===== src/rtl/mve_pkg.sv =====
// Shared types and default widths for the matrix-vector engine.
package mve_pkg;

    typedef enum logic [1:0] {
        FILL = 2'd0,
        EXEC = 2'd1,
        DONE = 2'd2
    } state_t;

    localparam int DEF_DATA_W = 8;
    localparam int DEF_DEPTH  = 8;
    localparam int DEF_NUM_CH = 8;

endpackage


===== src/rtl/mac_unit.sv =====
// One multiply-accumulate lane: registered product, then accumulate.
// Latency: product 1 cycle after en, accumulator updated 1 cycle after that.
// Backpressure: none; en is a single-cycle valid with no stall path.
module mac_unit #(
    parameter int DATA_W = 8,
    parameter int ACC_W  = 19,
    parameter int SIGNED = 0
) (
    input  logic              clk,
    input  logic              rst,
    input  logic              clr,
    input  logic              en,
    input  logic [DATA_W-1:0] a,
    input  logic [DATA_W-1:0] b,
    output logic [ACC_W-1:0]  acc
);
    // One spare bit keeps the unsigned 255*255 case positive in a signed product.
    localparam int PROD_W = 2*DATA_W + 1;
    localparam int SUM_W  = (ACC_W > PROD_W) ? ACC_W : PROD_W;

    logic signed [PROD_W-1:0] a_w;
    logic signed [PROD_W-1:0] b_w;
    logic signed [PROD_W-1:0] prod;
    logic signed [SUM_W-1:0]  prod_wide;
    logic                     prod_vld;

    always_comb begin
        a_w       = (SIGNED != 0) ? PROD_W'($signed(a)) : PROD_W'(a);
        b_w       = (SIGNED != 0) ? PROD_W'($signed(b)) : PROD_W'(b);
        prod_wide = SUM_W'(prod);
    end

    always_ff @(posedge clk or posedge rst) begin
        if (rst) begin
            prod     <= '0;
            prod_vld <= 1'b0;
            acc      <= '0;
        end else if (clr) begin
            prod     <= '0;
            prod_vld <= 1'b0;
            acc      <= '0;
        end else begin
            prod     <= a_w * b_w;
            prod_vld <= en;
            if (prod_vld) begin
                acc <= acc + prod_wide[ACC_W-1:0];
            end
        end
    end

endmodule


===== src/rtl/mat_vec_engine.sv =====
// NUM_CH x DEPTH matrix-vector multiply: fill row/vector FIFOs, then parallel MAC lanes.
// Latency: EXEC lasts DEPTH+2 cycles after the last FIFO fills; result registered into DONE.
// Backpressure: wr_ready low when not in FILL or target FIFO full; dropped writes set err.
module mat_vec_engine import mve_pkg::*; #(
    parameter int DATA_W = DEF_DATA_W,
    parameter int DEPTH  = DEF_DEPTH,
    parameter int NUM_CH = DEF_NUM_CH,
    parameter int SIGNED = 0,
    parameter int ACC_W  = 2*DATA_W + $clog2(DEPTH)
) (
    input  logic                       clk,
    input  logic                       rst,
    input  logic                       wr_en,
    input  logic [$clog2(NUM_CH+1)-1:0] wr_sel,
    input  logic [DATA_W-1:0]          wr_data,
    input  logic                       start,
    output logic                       wr_ready,
    output logic [1:0]                 state,
    output logic                       done,
    output logic                       err,
    output logic [NUM_CH*ACC_W-1:0]    result
);
    localparam int SEL_W = $clog2(NUM_CH+1);
    localparam int CNT_W = $clog2(DEPTH+1);
    localparam int PTR_W = $clog2(DEPTH);
    localparam int EXC_W = $clog2(DEPTH+2);

    state_t             state_q;
    state_t             state_n;
    logic [CNT_W-1:0]   cnt [NUM_CH+1];
    logic [DATA_W-1:0]  mem [NUM_CH+1][DEPTH];
    logic [PTR_W-1:0]   rd_ptr;
    logic [EXC_W-1:0]   exec_cnt;
    logic [ACC_W-1:0]   acc [NUM_CH];

    logic [CNT_W-1:0]   sel_cnt;
    logic               sel_ok;
    logic               accept;
    logic               all_full;
    logic               pop;
    logic               exec_last;
    logic               restart;

    always_comb begin
        sel_cnt = '0;
        for (int j = 0; j <= NUM_CH; j++) begin
            if (wr_sel == SEL_W'(j)) begin
                sel_cnt = cnt[j];
            end
        end
        all_full = 1'b1;
        for (int j = 0; j <= NUM_CH; j++) begin
            if (cnt[j] != CNT_W'(DEPTH)) begin
                all_full = 1'b0;
            end
        end
        sel_ok    = (wr_sel <= SEL_W'(NUM_CH)) && (sel_cnt < CNT_W'(DEPTH));
        wr_ready  = (state_q == FILL) && sel_ok;
        accept    = wr_en && wr_ready;
        pop       = (state_q == EXEC) && (exec_cnt < EXC_W'(DEPTH));
        exec_last = (state_q == EXEC) && (exec_cnt == EXC_W'(DEPTH+1));
        restart   = (state_q == DONE) && start;
    end

    always_comb begin
        state_n = state_q;
        case (state_q)
            FILL:    if (all_full)  state_n = EXEC;
            EXEC:    if (exec_last) state_n = DONE;
            DONE:    if (start)     state_n = FILL;
            default: state_n = FILL;
        endcase
    end

    always_ff @(posedge clk or posedge rst) begin
        if (rst) begin
            state_q  <= FILL;
            rd_ptr   <= '0;
            exec_cnt <= '0;
            err      <= 1'b0;
            result   <= '0;
            for (int j = 0; j <= NUM_CH; j++) begin
                cnt[j] <= '0;
            end
        end else begin
            state_q  <= state_n;
            exec_cnt <= (state_q == EXEC) ? exec_cnt + 1'b1 : '0;
            if (restart) begin
                rd_ptr <= '0;
                err    <= 1'b0;
                result <= '0;
                for (int j = 0; j <= NUM_CH; j++) begin
                    cnt[j] <= '0;
                end
            end else begin
                if (pop) begin
                    rd_ptr <= rd_ptr + 1'b1;
                end
                if (wr_en && !accept) begin
                    err <= 1'b1;
                end
                for (int j = 0; j <= NUM_CH; j++) begin
                    if (accept && (wr_sel == SEL_W'(j))) begin
                        cnt[j] <= cnt[j] + 1'b1;
                    end
                end
                if (exec_last) begin
                    for (int i = 0; i < NUM_CH; i++) begin
                        result[i*ACC_W +: ACC_W] <= acc[i];
                    end
                end
            end
        end
    end

    // Data storage carries no reset; the write pointer is the FIFO's count.
    always_ff @(posedge clk) begin
        if (accept) begin
            for (int j = 0; j <= NUM_CH; j++) begin
                if (wr_sel == SEL_W'(j)) begin
                    mem[j][cnt[j][PTR_W-1:0]] <= wr_data;
                end
            end
        end
    end

    generate
        for (genvar i = 0; i < NUM_CH; i++) begin : g_lane
            mac_unit #(
                .DATA_W (DATA_W),
                .ACC_W  (ACC_W),
                .SIGNED (SIGNED)
            ) u_mac (
                .clk (clk),
                .rst (rst),
                .clr (restart),
                .en  (pop),
                .a   (mem[i][rd_ptr]),
                .b   (mem[NUM_CH][rd_ptr]),
                .acc (acc[i])
            );
        end
    endgenerate

    assign state = state_q;
    assign done  = (state_q == DONE);

endmodule


===== config.mk =====
export PLATFORM = asap7
export DESIGN_NAME = mat_vec_engine
export DESIGN_NICKNAME = d
export VERILOG_FILES = /design/src/rtl/mve_pkg.sv /design/src/rtl/mac_unit.sv /design/src/rtl/mat_vec_engine.sv
export SDC_FILE = /design/constraint.sdc
export NUM_CORES = 2
export LEC_CHECK = 0
export ABC_AREA = 1
export BUFFER_PORTS_ARGS = -buffer_cell BUFx2_ASAP7_75t_R
export CORE_MARGIN = 0.5
export CORE_UTILIZATION = 30
export CORNER = WC
export CTS_CLUSTER_DIAMETER = 8
export DETAILED_ROUTE_END_ITERATION = 10
export GPL_ROUTABILITY_DRIVEN = 1
export GPL_TIMING_DRIVEN = 0
export PLACE_DENSITY = 0.44
export REMOVE_ABC_BUFFERS = 1
export SYNTH_ARGS = -nofsm -noshare
export SYNTH_HDL_FRONTEND = slang
export SYNTH_HIERARCHICAL = 1
export SYNTH_MINIMUM_KEEP_SIZE = 0
export SYNTH_SLANG_ARGS = --single-unit

===== constraint.sdc =====
# times in ps, capacitances in fF
create_clock -name clk -period 3320 [get_ports clk]
set_input_delay 498 -clock clk [delete_from_list [all_inputs] [get_ports clk]]
set_output_delay 498 -clock clk [all_outputs]
set_load 5 [all_outputs]

===== asap7_excerpts/config.mk =====
# Some lines of asap7/config.mk
# The design's config.mk overrides what is set with ?=.
export DONT_USE_CELLS          = *x1p*_ASAP7* *xp*_ASAP7*
export DONT_USE_CELLS          += SDF* ICG*
export IO_PLACER_H             ?= M4
export IO_PLACER_V             ?= M5
export PLACE_DENSITY ?= 0.60
export MIN_ROUTING_LAYER       ?= M2
export MIN_CLK_ROUTING_LAYER   ?= M4
export MAX_ROUTING_LAYER       ?= M7

===== asap7_excerpts/tech.lef =====
# Some lines of asap7/lef/asap7_tech_1x_201209.lef
LAYER M1
  TYPE ROUTING ;
  DIRECTION VERTICAL ;
  PITCH 0.036 ;
  WIDTH 0.018 ;
END M1
LAYER M2
  TYPE ROUTING ;
  DIRECTION HORIZONTAL ;
  WIDTH 0.018 ;
  PITCH 0.045 0.036 ;
END M2
LAYER M3
  TYPE ROUTING ;
  DIRECTION VERTICAL ;
  PITCH 0.036 ;
  WIDTH 0.018 ;
END M3
LAYER M4
  TYPE ROUTING ;
  DIRECTION HORIZONTAL ;
  PITCH 0.048 ;
  WIDTH 0.024 ;
END M4
LAYER M5
  TYPE ROUTING ;
  DIRECTION VERTICAL ;
  PITCH 0.048 ;
  WIDTH 0.024 ;
END M5
LAYER M6
  TYPE ROUTING ;
  DIRECTION HORIZONTAL ;
  PITCH 0.064 ;
  WIDTH 0.032 ;
END M6
LAYER M7
  TYPE ROUTING ;
  DIRECTION VERTICAL ;
  PITCH 0.064 ;
  WIDTH 0.032 ;
  TYPE ROUTING ;
  DIRECTION VERTICAL ;
END M7
# Some lines of asap7/lef/asap7sc7p5t_28_R_1x_220121a.lef
SITE asap7sc7p5t
  CLASS CORE ;
  SIZE 0.054 BY 0.270 ;
END asap7sc7p5t

===== asap7_excerpts/setRC.tcl =====
# Some lines of asap7/setRC.tcl
# kohm/um and fF/um, for estimates until the routed wires are extracted.
set_layer_rc -layer M2 -resistance 4.62311E-02 -capacitance 1.84542E-01
set_layer_rc -layer M3 -resistance 3.63251E-02 -capacitance 1.53955E-01
set_layer_rc -layer M4 -resistance 2.03083E-02 -capacitance 1.89434E-01
set_layer_rc -layer M5 -resistance 1.93005E-02 -capacitance 1.71593E-01
set_layer_rc -layer M6 -resistance 1.18619E-02 -capacitance 1.76146E-01
set_layer_rc -layer M7 -resistance 1.25311E-02 -capacitance 1.47030E-01
set_wire_rc -signal -resistance 3.23151E-02 -capacitance 1.73323E-01
set_wire_rc -clock -resistance 5.13971E-02 -capacitance 1.44549E-01

===== asap7_excerpts/cells.lib =====
/* Excerpt of the cell library that the flow read, with its values unchanged. Cells: for some kinds
   of gate, the type with the most instances after synthesis. It also covers part of the worst setup
   path after layout. Some of that path's arcs have their delay table, in full. Further tables are
   examples, with their first few index points only. Units and nominal conditions, the same in each
   file, are given once. Other cells, attributes and tables are omitted. */
/* asap7/lib/NLDM/asap7sc7p5t_INVBUF_RVT_SS_nldm_220122.lib.gz */
library (asap7sc7p5t_INVBUF_RVT_SS_nldm_211120) {
  delay_model : table_lookup;
  capacitive_load_unit (1,ff);
  leakage_power_unit : "1pW";
  time_unit : "1ps";
  voltage_unit : "1V";
  nom_temperature : 100;
  nom_voltage : 0.63;
  operating_conditions (PVT_0P63V_100C) {
    process : 1;
    temperature : 100;
    voltage : 0.63;
  }
  cell (INVx1_ASAP7_75t_R) {
    area : 0.04374;
    leakage_power () {
      value : 707.158;
    }
    pin (Y) {
      direction : output;
      function : "!A";
      max_capacitance : 46.08;
    }
    pin (A) {
      direction : input;
      capacitance : 0.578766;
    }
  }
}
/* asap7/lib/NLDM/asap7sc7p5t_OA_RVT_SS_nldm_211120.lib.gz */
library (asap7sc7p5t_OA_RVT_SS_nldm_211120) {
  cell (OAI21x1_ASAP7_75t_R) {
    area : 0.11664;
    leakage_power () {
      value : 1909.21;
    }
    pin (Y) {
      direction : output;
      function : "(!A1 * !A2) + (!B)";
      max_capacitance : 46.08;
    }
    pin (A1) {
      direction : input;
      capacitance : 1.02824;
    }
    pin (A2) {
      direction : input;
      capacitance : 0.874367;
    }
    pin (B) {
      direction : input;
      capacitance : 1.16756;
    }
  }
}
/* asap7/lib/NLDM/asap7sc7p5t_SEQ_RVT_SS_nldm_220123.lib */
library (asap7sc7p5t_SEQ_RVT_SS_nldm_220123) {
  power_lut_template (passive_power_template_7x1) {
    variable_1 : input_transition_time;
  }
  cell (DFFHQNx1_ASAP7_75t_R) {
    area : 0.2916;
    leakage_power () {
      value : 3148.24;
    }
    pin (QN) {
      direction : output;
      function : "IQN";
      max_capacitance : 46.08;
    }
    pin (CLK) {
      direction : input;
      capacitance : 0.446638;
      internal_power () {
        when : "(!D * !QN)";
        fall_power (passive_power_template_7x1) {
          index_1 ("5, 10");
          values ( \
            "0.451302, 0.449199" \
          );
        }
      }
    }
    pin (D) {
      direction : input;
      capacitance : 0.524726;
    }
    ff (IQN,IQNN) {
      clocked_on : "CLK";
      next_state : "!D";
    }
  }
}
/* asap7/lib/NLDM/asap7sc7p5t_SIMPLE_RVT_SS_nldm_211120.lib.gz */
library (asap7sc7p5t_SIMPLE_RVT_SS_nldm_211120) {
  lu_table_template (delay_template_7x7_x1) {
    variable_1 : input_net_transition;
    variable_2 : total_output_net_capacitance;
  }
  cell (NOR2x1_ASAP7_75t_R) {
    area : 0.08748;
    pin (Y) {
      direction : output;
      function : "(!A * !B)";
      max_capacitance : 46.08;
      timing () {
        related_pin : "B";
        timing_sense : negative_unate;
        timing_type : combinational;
        cell_rise (delay_template_7x7_x1) {
          index_1 ("5, 10, 20, 40, 80, 160, 320");
          index_2 ("0.72, 1.44, 2.88, 5.76, 11.52, 23.04, 46.08");
          values ( \
            "12.1889, 16.9342, 26.1668, 44.5129, 81.1016, 154.208, 300.317", \
            "13.4956, 18.2622, 27.5688, 45.9378, 82.7083, 155.675, 301.895", \
            "16.5138, 21.2471, 30.6211, 48.9933, 85.4895, 158.619, 304.702", \
            "20.4932, 26.8619, 36.9603, 55.316, 91.9271, 164.929, 310.919", \
            "25.4163, 33.7926, 47.462, 68.3238, 104.858, 177.894, 323.032", \
            "30.898, 42.3245, 60.5409, 88.2329, 130.883, 203.894, 349.498", \
            "36.5327, 51.5052, 75.9461, 112.316, 169.817, 256.109, 400.973" \
          );
        }
      }
    }
    pin (A) {
      direction : input;
      capacitance : 0.940205;
    }
    pin (B) {
      direction : input;
      capacitance : 0.955654;
    }
  }
  cell (OR2x2_ASAP7_75t_R) {
    area : 0.08748;
    pin (Y) {
      direction : output;
      function : "(A) + (B)";
      max_capacitance : 92.16;
      timing () {
        related_pin : "A";
        timing_sense : positive_unate;
        timing_type : combinational;
        cell_fall (delay_template_7x7_x1) {
          index_1 ("5, 10, 20, 40, 80, 160, 320");
          index_2 ("1.44, 2.88, 5.76, 11.52, 23.04, 46.08, 92.16");
          values ( \
            "35.482, 40.6937, 49.3193, 64.3653, 92.7919, 148.784, 260.431", \
            "36.8618, 42.101, 50.722, 65.7727, 94.2038, 150.192, 261.849", \
            "39.4118, 44.6492, 53.2617, 68.3489, 96.7655, 152.782, 264.424", \
            "44.2834, 49.4875, 58.1488, 73.2201, 101.653, 157.664, 269.293", \
            "52.104, 57.5934, 66.4009, 81.6684, 110.13, 166.133, 277.745", \
            "62.4248, 68.1651, 77.5249, 93.1923, 121.838, 177.845, 289.44", \
            "75.6178, 81.9792, 91.8812, 108.094, 137.037, 193.357, 305.081" \
          );
        }
      }
    }
    pin (A) {
      direction : input;
      capacitance : 0.473034;
    }
    pin (B) {
      direction : input;
      capacitance : 0.486821;
    }
  }
}

== Use of the excerpt's cells after synthesis ==
{| class="wikitable"
|+ Cells by type
! library cell !! count !! area of all instances (um^2)
|-
| INVx1 || 1766 || 77.245
|-
| OAI21x1 || 1362 || 158.864
|-
| DFFHQNx1 || 576 || 167.962
|-
| NOR2x1 || 403 || 35.254
|-
| OR2x2 || 46 || 4.024
|-
| types not in the excerpt (42) || 4718 || 652.922
|-
| all cells || 8871 || 1096.270
|}

== Worst setup path after layout, arc by arc ==
With extracted wires. A load is pins plus wire; the timer also models wire resistance, so a delay can differ from the table's value at that load.

* Path type: register to register
* Clock arrival at the launching flip-flop: 144.2 ps

{| class="wikitable"
|+ Arcs
! library cell !! arc !! edges !! wire delay to the input (ps) !! input transition (ps) !! fanout !! output load (fF) !! cell delay (ps)
|-
| DFFASRHQNx1 || CLK to QN || rise to rise || 0.0 || 17.2 || 3 || 3.29 || 104.6
|-
| BUFx6f || A to Y || rise to rise || 0.3 || 68.9 || 10 || 9.09 || 45.8
|-
| BUFx6f || A to Y || rise to rise || 3.6 || 32.9 || 11 || 9.83 || 37.0
|-
| BUFx6f || A to Y || rise to rise || 3.8 || 34.3 || 8 || 7.70 || 35.9
|-
| BUFx6f || A to Y || rise to rise || 1.0 || 26.5 || 7 || 6.74 || 32.4
|-
| BUFx6f || A to Y || rise to rise || 2.1 || 24.1 || 6 || 7.33 || 32.3
|-
| INVx4 || A to Y || rise to fall || 2.0 || 25.5 || 24 || 21.99 || 35.3
|-
| BUFx16f || A to Y || fall to fall || 2.0 || 66.0 || 36 || 29.66 || 52.0
|-
| BUFx16f || A to Y || fall to fall || 10.0 || 47.0 || 40 || 31.87 || 46.5
|-
| AO21x1 || A1 to Y || fall to fall || 8.9 || 46.7 || 1 || 0.60 || 40.7
|-
| AO21x1 || B to Y || fall to fall || 0.0 || 14.6 || 1 || 1.27 || 37.1
|-
| AO21x1 || A1 to Y || fall to fall || 0.2 || 20.8 || 1 || 1.20 || 37.2
|-
| (+12 left out) || - || - || - || - || - || - || -
|-
| FAx1 || CON to SN || rise to fall || 0.0 || 102.3 || 1 || 0.69 || 34.5
|-
| INVx1 || A to Y || fall to rise || 0.1 || 40.5 || 1 || 1.60 || 28.0
|-
| FAx1 || CI to SN || rise to fall || 0.2 || 33.4 || 3 || 3.26 || 140.6
|-
| XOR2x2 || A to Y || fall to rise || 0.3 || 157.1 || 2 || 1.23 || 78.7
|-
| INVx1 || A to Y || rise to fall || 0.1 || 21.6 || 2 || 1.54 || 18.2
|-
| OR2x2 || A to Y || fall to fall || 0.1 || 20.6 || 1 || 1.07 || 38.2
|-
| OAI21x1 || A1 to Y || fall to rise || 0.1 || 15.6 || 2 || 1.86 || 25.6
|-
| AOI21x1 || A2 to Y || rise to fall || 0.2 || 41.8 || 2 || 2.08 || 26.0
|-
| NOR2x1 || B to Y || fall to rise || 0.2 || 31.2 || 2 || 1.55 || 25.1
|-
| AOI21x1 || A2 to Y || rise to fall || 0.1 || 32.8 || 2 || 1.97 || 23.4
|-
| AND2x4 || B to Y || fall to fall || 0.2 || 30.0 || 1 || 1.86 || 34.3
|-
| NOR2x2 || A to Y || fall to rise || 0.1 || 12.5 || 1 || 0.58 || 13.3
|}

* Arrival: 1725.0 ps
* Required time: 3428.4 ps
* Path slack: 1703.4 ps

==> impl_metrics.py <==
metrics = {
    "setup_path": {
        "setup.worst_path.class": "flip-flop to flip-flop",
        "endpoint_kind": "flip-flop",
        "worst_path_max_delay_cell": "FAx1",
        "critPathMaxStageDelay_ps": 141,
        "cp.arrival_ps": 1725,
        "rr_endpoint": "g_lane[4].u_mac/prod[14]$_DFF_PP0_",
        "worstRegToRegCells": 34,
        "start_kind": "flip-flop",
        "worst_path_most_repeated_cell": "BUFx6f",
        "crit_required_ps": 3428,
        "rrSetupSlack_ps": 1703,
        "crit_start": "rd_ptr[0]$_DFFE_PP0P_",
        "worstPathMaxFanout": 40,
        "r2r-start": "rd_ptr[0]$_DFFE_PP0P_",
    },
    "timing": {
        "hold_viol_final": 0,
        "rsz0062_at_grt": "false",
        "fin_crit_sh_pct": 48.69,
        "setup_viol": 0,
        "layout_min_cycle_time_ps": 1617,
        "setup_ws_ps": 1703,
        "fmax_mhz": 618.6,
        "fin_hold_ws_ps": 84.24,
        "finalClockSkew_ps": 17.64,
        "slew_viol_final": 0,
        "worstMarginPinSlew_ps": 312.3,
        "slew_headroom_pct": 2.399,
    },
    "drt": {
        "drtPass1Iterations": 4,
        "drtIter0Drc": 1176,
        "drc": 0,
        "viasPerCell": 7.043,
        "vias": 70570,
        "finalWirelength_mm": 23.78,
        "postRouteAntennaNets": 0,
        "wl_per_cell_um": 2.373,
    },
    "floorplanning": {
        "io_pins": 173,
        "initial_core_util_pct": 30.16,
        "fp-row-count": 223,
        "dieWidth_um": 61.45,
        "die-area_mm2": 0.003776,
        "core_mm2": 0.003635,
        "die_height_um": 61.45,
    },
    "yosys": {
        "synth_seq_cells": 1062,
        "synthXorXnorAreaFrac_pct": 4.336,
        "yosys.area_share.simple_pct": 16.79,
        "synthAdderAreaFrac_pct": 6.311,
        "synth_comb_area_leader": "compound AO/OA/AOI/OAI gates",
        "yosysWarnings": 41,
        "synth_ff_type": "DFFHQNx1",
        "ys_types": 47,
        "netlist_instances": 8871,
        "yosysSeqAreaShare_pct": 32.13,
        "syn_area_mm2": 0.001096,
        "synthArstFlopShare_pct": 45.76,
        "synth_compound_gate_area_share_pct": 27.94,
        "syn_avg_cell_area_um2": 0.1236,
    },
    "hold_path": {
        "min_from": "g_lane[1].u_mac/acc[8]$_DFFE_PP0P_",
        "hold_end": "g_lane[1].u_mac/acc[8]$_DFFE_PP0P_",
        "worstHoldPathCells": 1,
        "hold_class": "flip-flop to flip-flop",
    },
    "clock_tree": {
        "cts-htree-levels": 3,
        "cts_buffer_depth": 3,
        "cts_tree": "built",
        "cts_buffers": 103,
        "ctsHoldBuffers": 0,
        "clock_latency_ps": 150,
        "clkTransAtPathRegs_ps": 18,
        "postCtsSetupBuffers": 0,
        "ctsResizeCount": 0,
        "clock-root-buffer": "BUFx16f",
        "clkSinkCount": 1062,
    },
    "run_status": {
        "run_status": "finished clean",
    },
    "grt": {
        "m2_usage_pct": 18.80,
        "top_usage_layer": "M2",
        "grt_pass1_vias": 66410,
        "grt_util_all_layers_pct": 7.566,
        "grt_first_pass_wirelength_mm": 36.84,
        "grt_use_m4_pct": 1.248,
        "grt_overflow_total": 0,
        "grt_start_max_net_pins": 42,
        "m3_usage_pct": 15.66,
    },
    "power_and_ir_drop": {
        "ir_drop_uv": 807.3,
        "p_total_uw": 816.5,
        "power_density_mw_per_mm2": 674.1,
        "p_leak_nw": 17040,
    },
    "final_layout": {
        "layout_commonest_cell": "INVx1",
        "layout.cells.most_common_list": "1,753 x INVx1, 1,362 x OAI21x1, 576 x DFFHQNx1, 571 x AND2x2, 561 x NAND2x1",
        "final_core_util_pct": 33.32,
        "diodes": 0,
        "regArea_um2": 352.2,
        "drive_above_1_share_pct": 23.21,
        "multi_input_area_um2": 607.1,
        "nFillCells": 16930,
        "area_delta_synth_final_pct": 10.48,
        "finalNetCount": 9602,
    },
    "run": {
        "cap_violations": 0,
    },
    "place": {
        "pre_cts_slack_ps": 1700,
        "port_buffers": 172,
        "gp_congestion": 0.5350,
        "dp_hpwl_mm": 18.22,
    },
}
logic make-up (layout without fill, tap and decap cells):
logic type	after synthesis	in the layout
flip-flops	1062	1062
AND/OR/NAND/NOR	1926	1926
adder cells (fa/ha/maj)	345	345
XOR/XNOR	295	295
buffers and inverters	2493	2494
other	9	486
AO/OA/AOI/OAI	2741	2741
layout make-up:
type / count / share of cell area (%)
Tap cell: 671 / 1.616
Clock inverter: 68 / 1.082
Inverter: 1831 / 6.779
Sequential cell: 1062 / 29.08
Multi-Input combinational cell: 5307 / 50.13
Clock buffer: 128 / 4.159
Tie cell: 486 / 1.755
Timing Repair Buffer: 467 / 5.403
flip-flops by register name, indices dropped and copies added, names as in the netlist:
| name | count |
|---|---|
| g_lane.u_mac/acc | 152 |
| g_lane.u_mac/prod_vld | 8 |
| cnt | 36 |
| exec_cnt | 4 |
| state | 2 |
| rd_ptr | 3 |
| g_lane.u_mac/prod | 128 |
| result | 152 |
| err | 1 |
| mem | 576 |
per-layer routing:
layer  share of wire [%]  wire, µm  up-vias
M7                     0         0        -
M5                   1.8       419        0
M1                     -         -    27360
M2                    44     10350    40920
M4                   5.0      1181      305
M6                     0         0        0
M3                    50     11830     1977
worst max-delay path by stage:
stage	cells past startpoint	endpoint	slack, ps
floorplan	21	g_lane[2].u_mac/prod[13]$_DFF_PP0_	-904
global placement	21	g_lane[5].u_mac/prod[13]$_DFF_PP0_	-3226
detailed placement	34	g_lane[4].u_mac/prod[14]$_DFF_PP0_	1700
CTS	34	g_lane[4].u_mac/prod[14]$_DFF_PP0_	1692
global route	34	g_lane[4].u_mac/prod[14]$_DFF_PP0_	1613
finish	34	g_lane[4].u_mac/prod[14]$_DFF_PP0_	1703
through the flow:
stage                     cells  instance area, µm²  TNS [ps]
after floorplan            8686                1062    -76724
after global placement     9529                1094   -400835
after detailed placement   9816                1147         0
after CTS                 10010                1210         0
after global routing      10020                1211         0
final                     10020                1211         0
report_power, final:
part	leakage [nW]	internal [mW]	switching [mW]
Clock	1280	0.283	0.146
Sequential	2440	0.261	0.00778
Combinational	13300	0.0349	0.0660
synthesized netlist by cell type, types with 59 or more instances:
cell type    count  share of area, %
AO32x1         209               2.2
OA21x2         381               3.5
INVx1         1766               7.0
XOR2x2         221               3.2
NOR2x1         403               3.2
AND2x2         571               4.6
DFFASRHQNx1    486                17
AND3x1          81              0.65
BUFx3           68              0.54
FAx1           328               6.1
BUFx2          536               3.6
NAND2x2         80               1.1
AOI21x1        233               2.5
AO21x1         414               3.3
NAND2x1        561               4.5
XNOR2x2         59              0.86
OAI21x1       1362                14
DFFHQNx1       576                15
OAI22x1         60              0.80
critical path: cells and delay by family (launching register included):
family | cells | cell delay (ps)
xor gates and xnor gates | 1 | 79
AOI/OAI and AO/OA | 6 | 190
and+or+nand+nor | 6 | 197
buffers and inverters | 17 | 600
adders and majority gates | 4 | 359
DFF | 1 | 105
No activity file was read; power rests on OpenSTA's default activity.
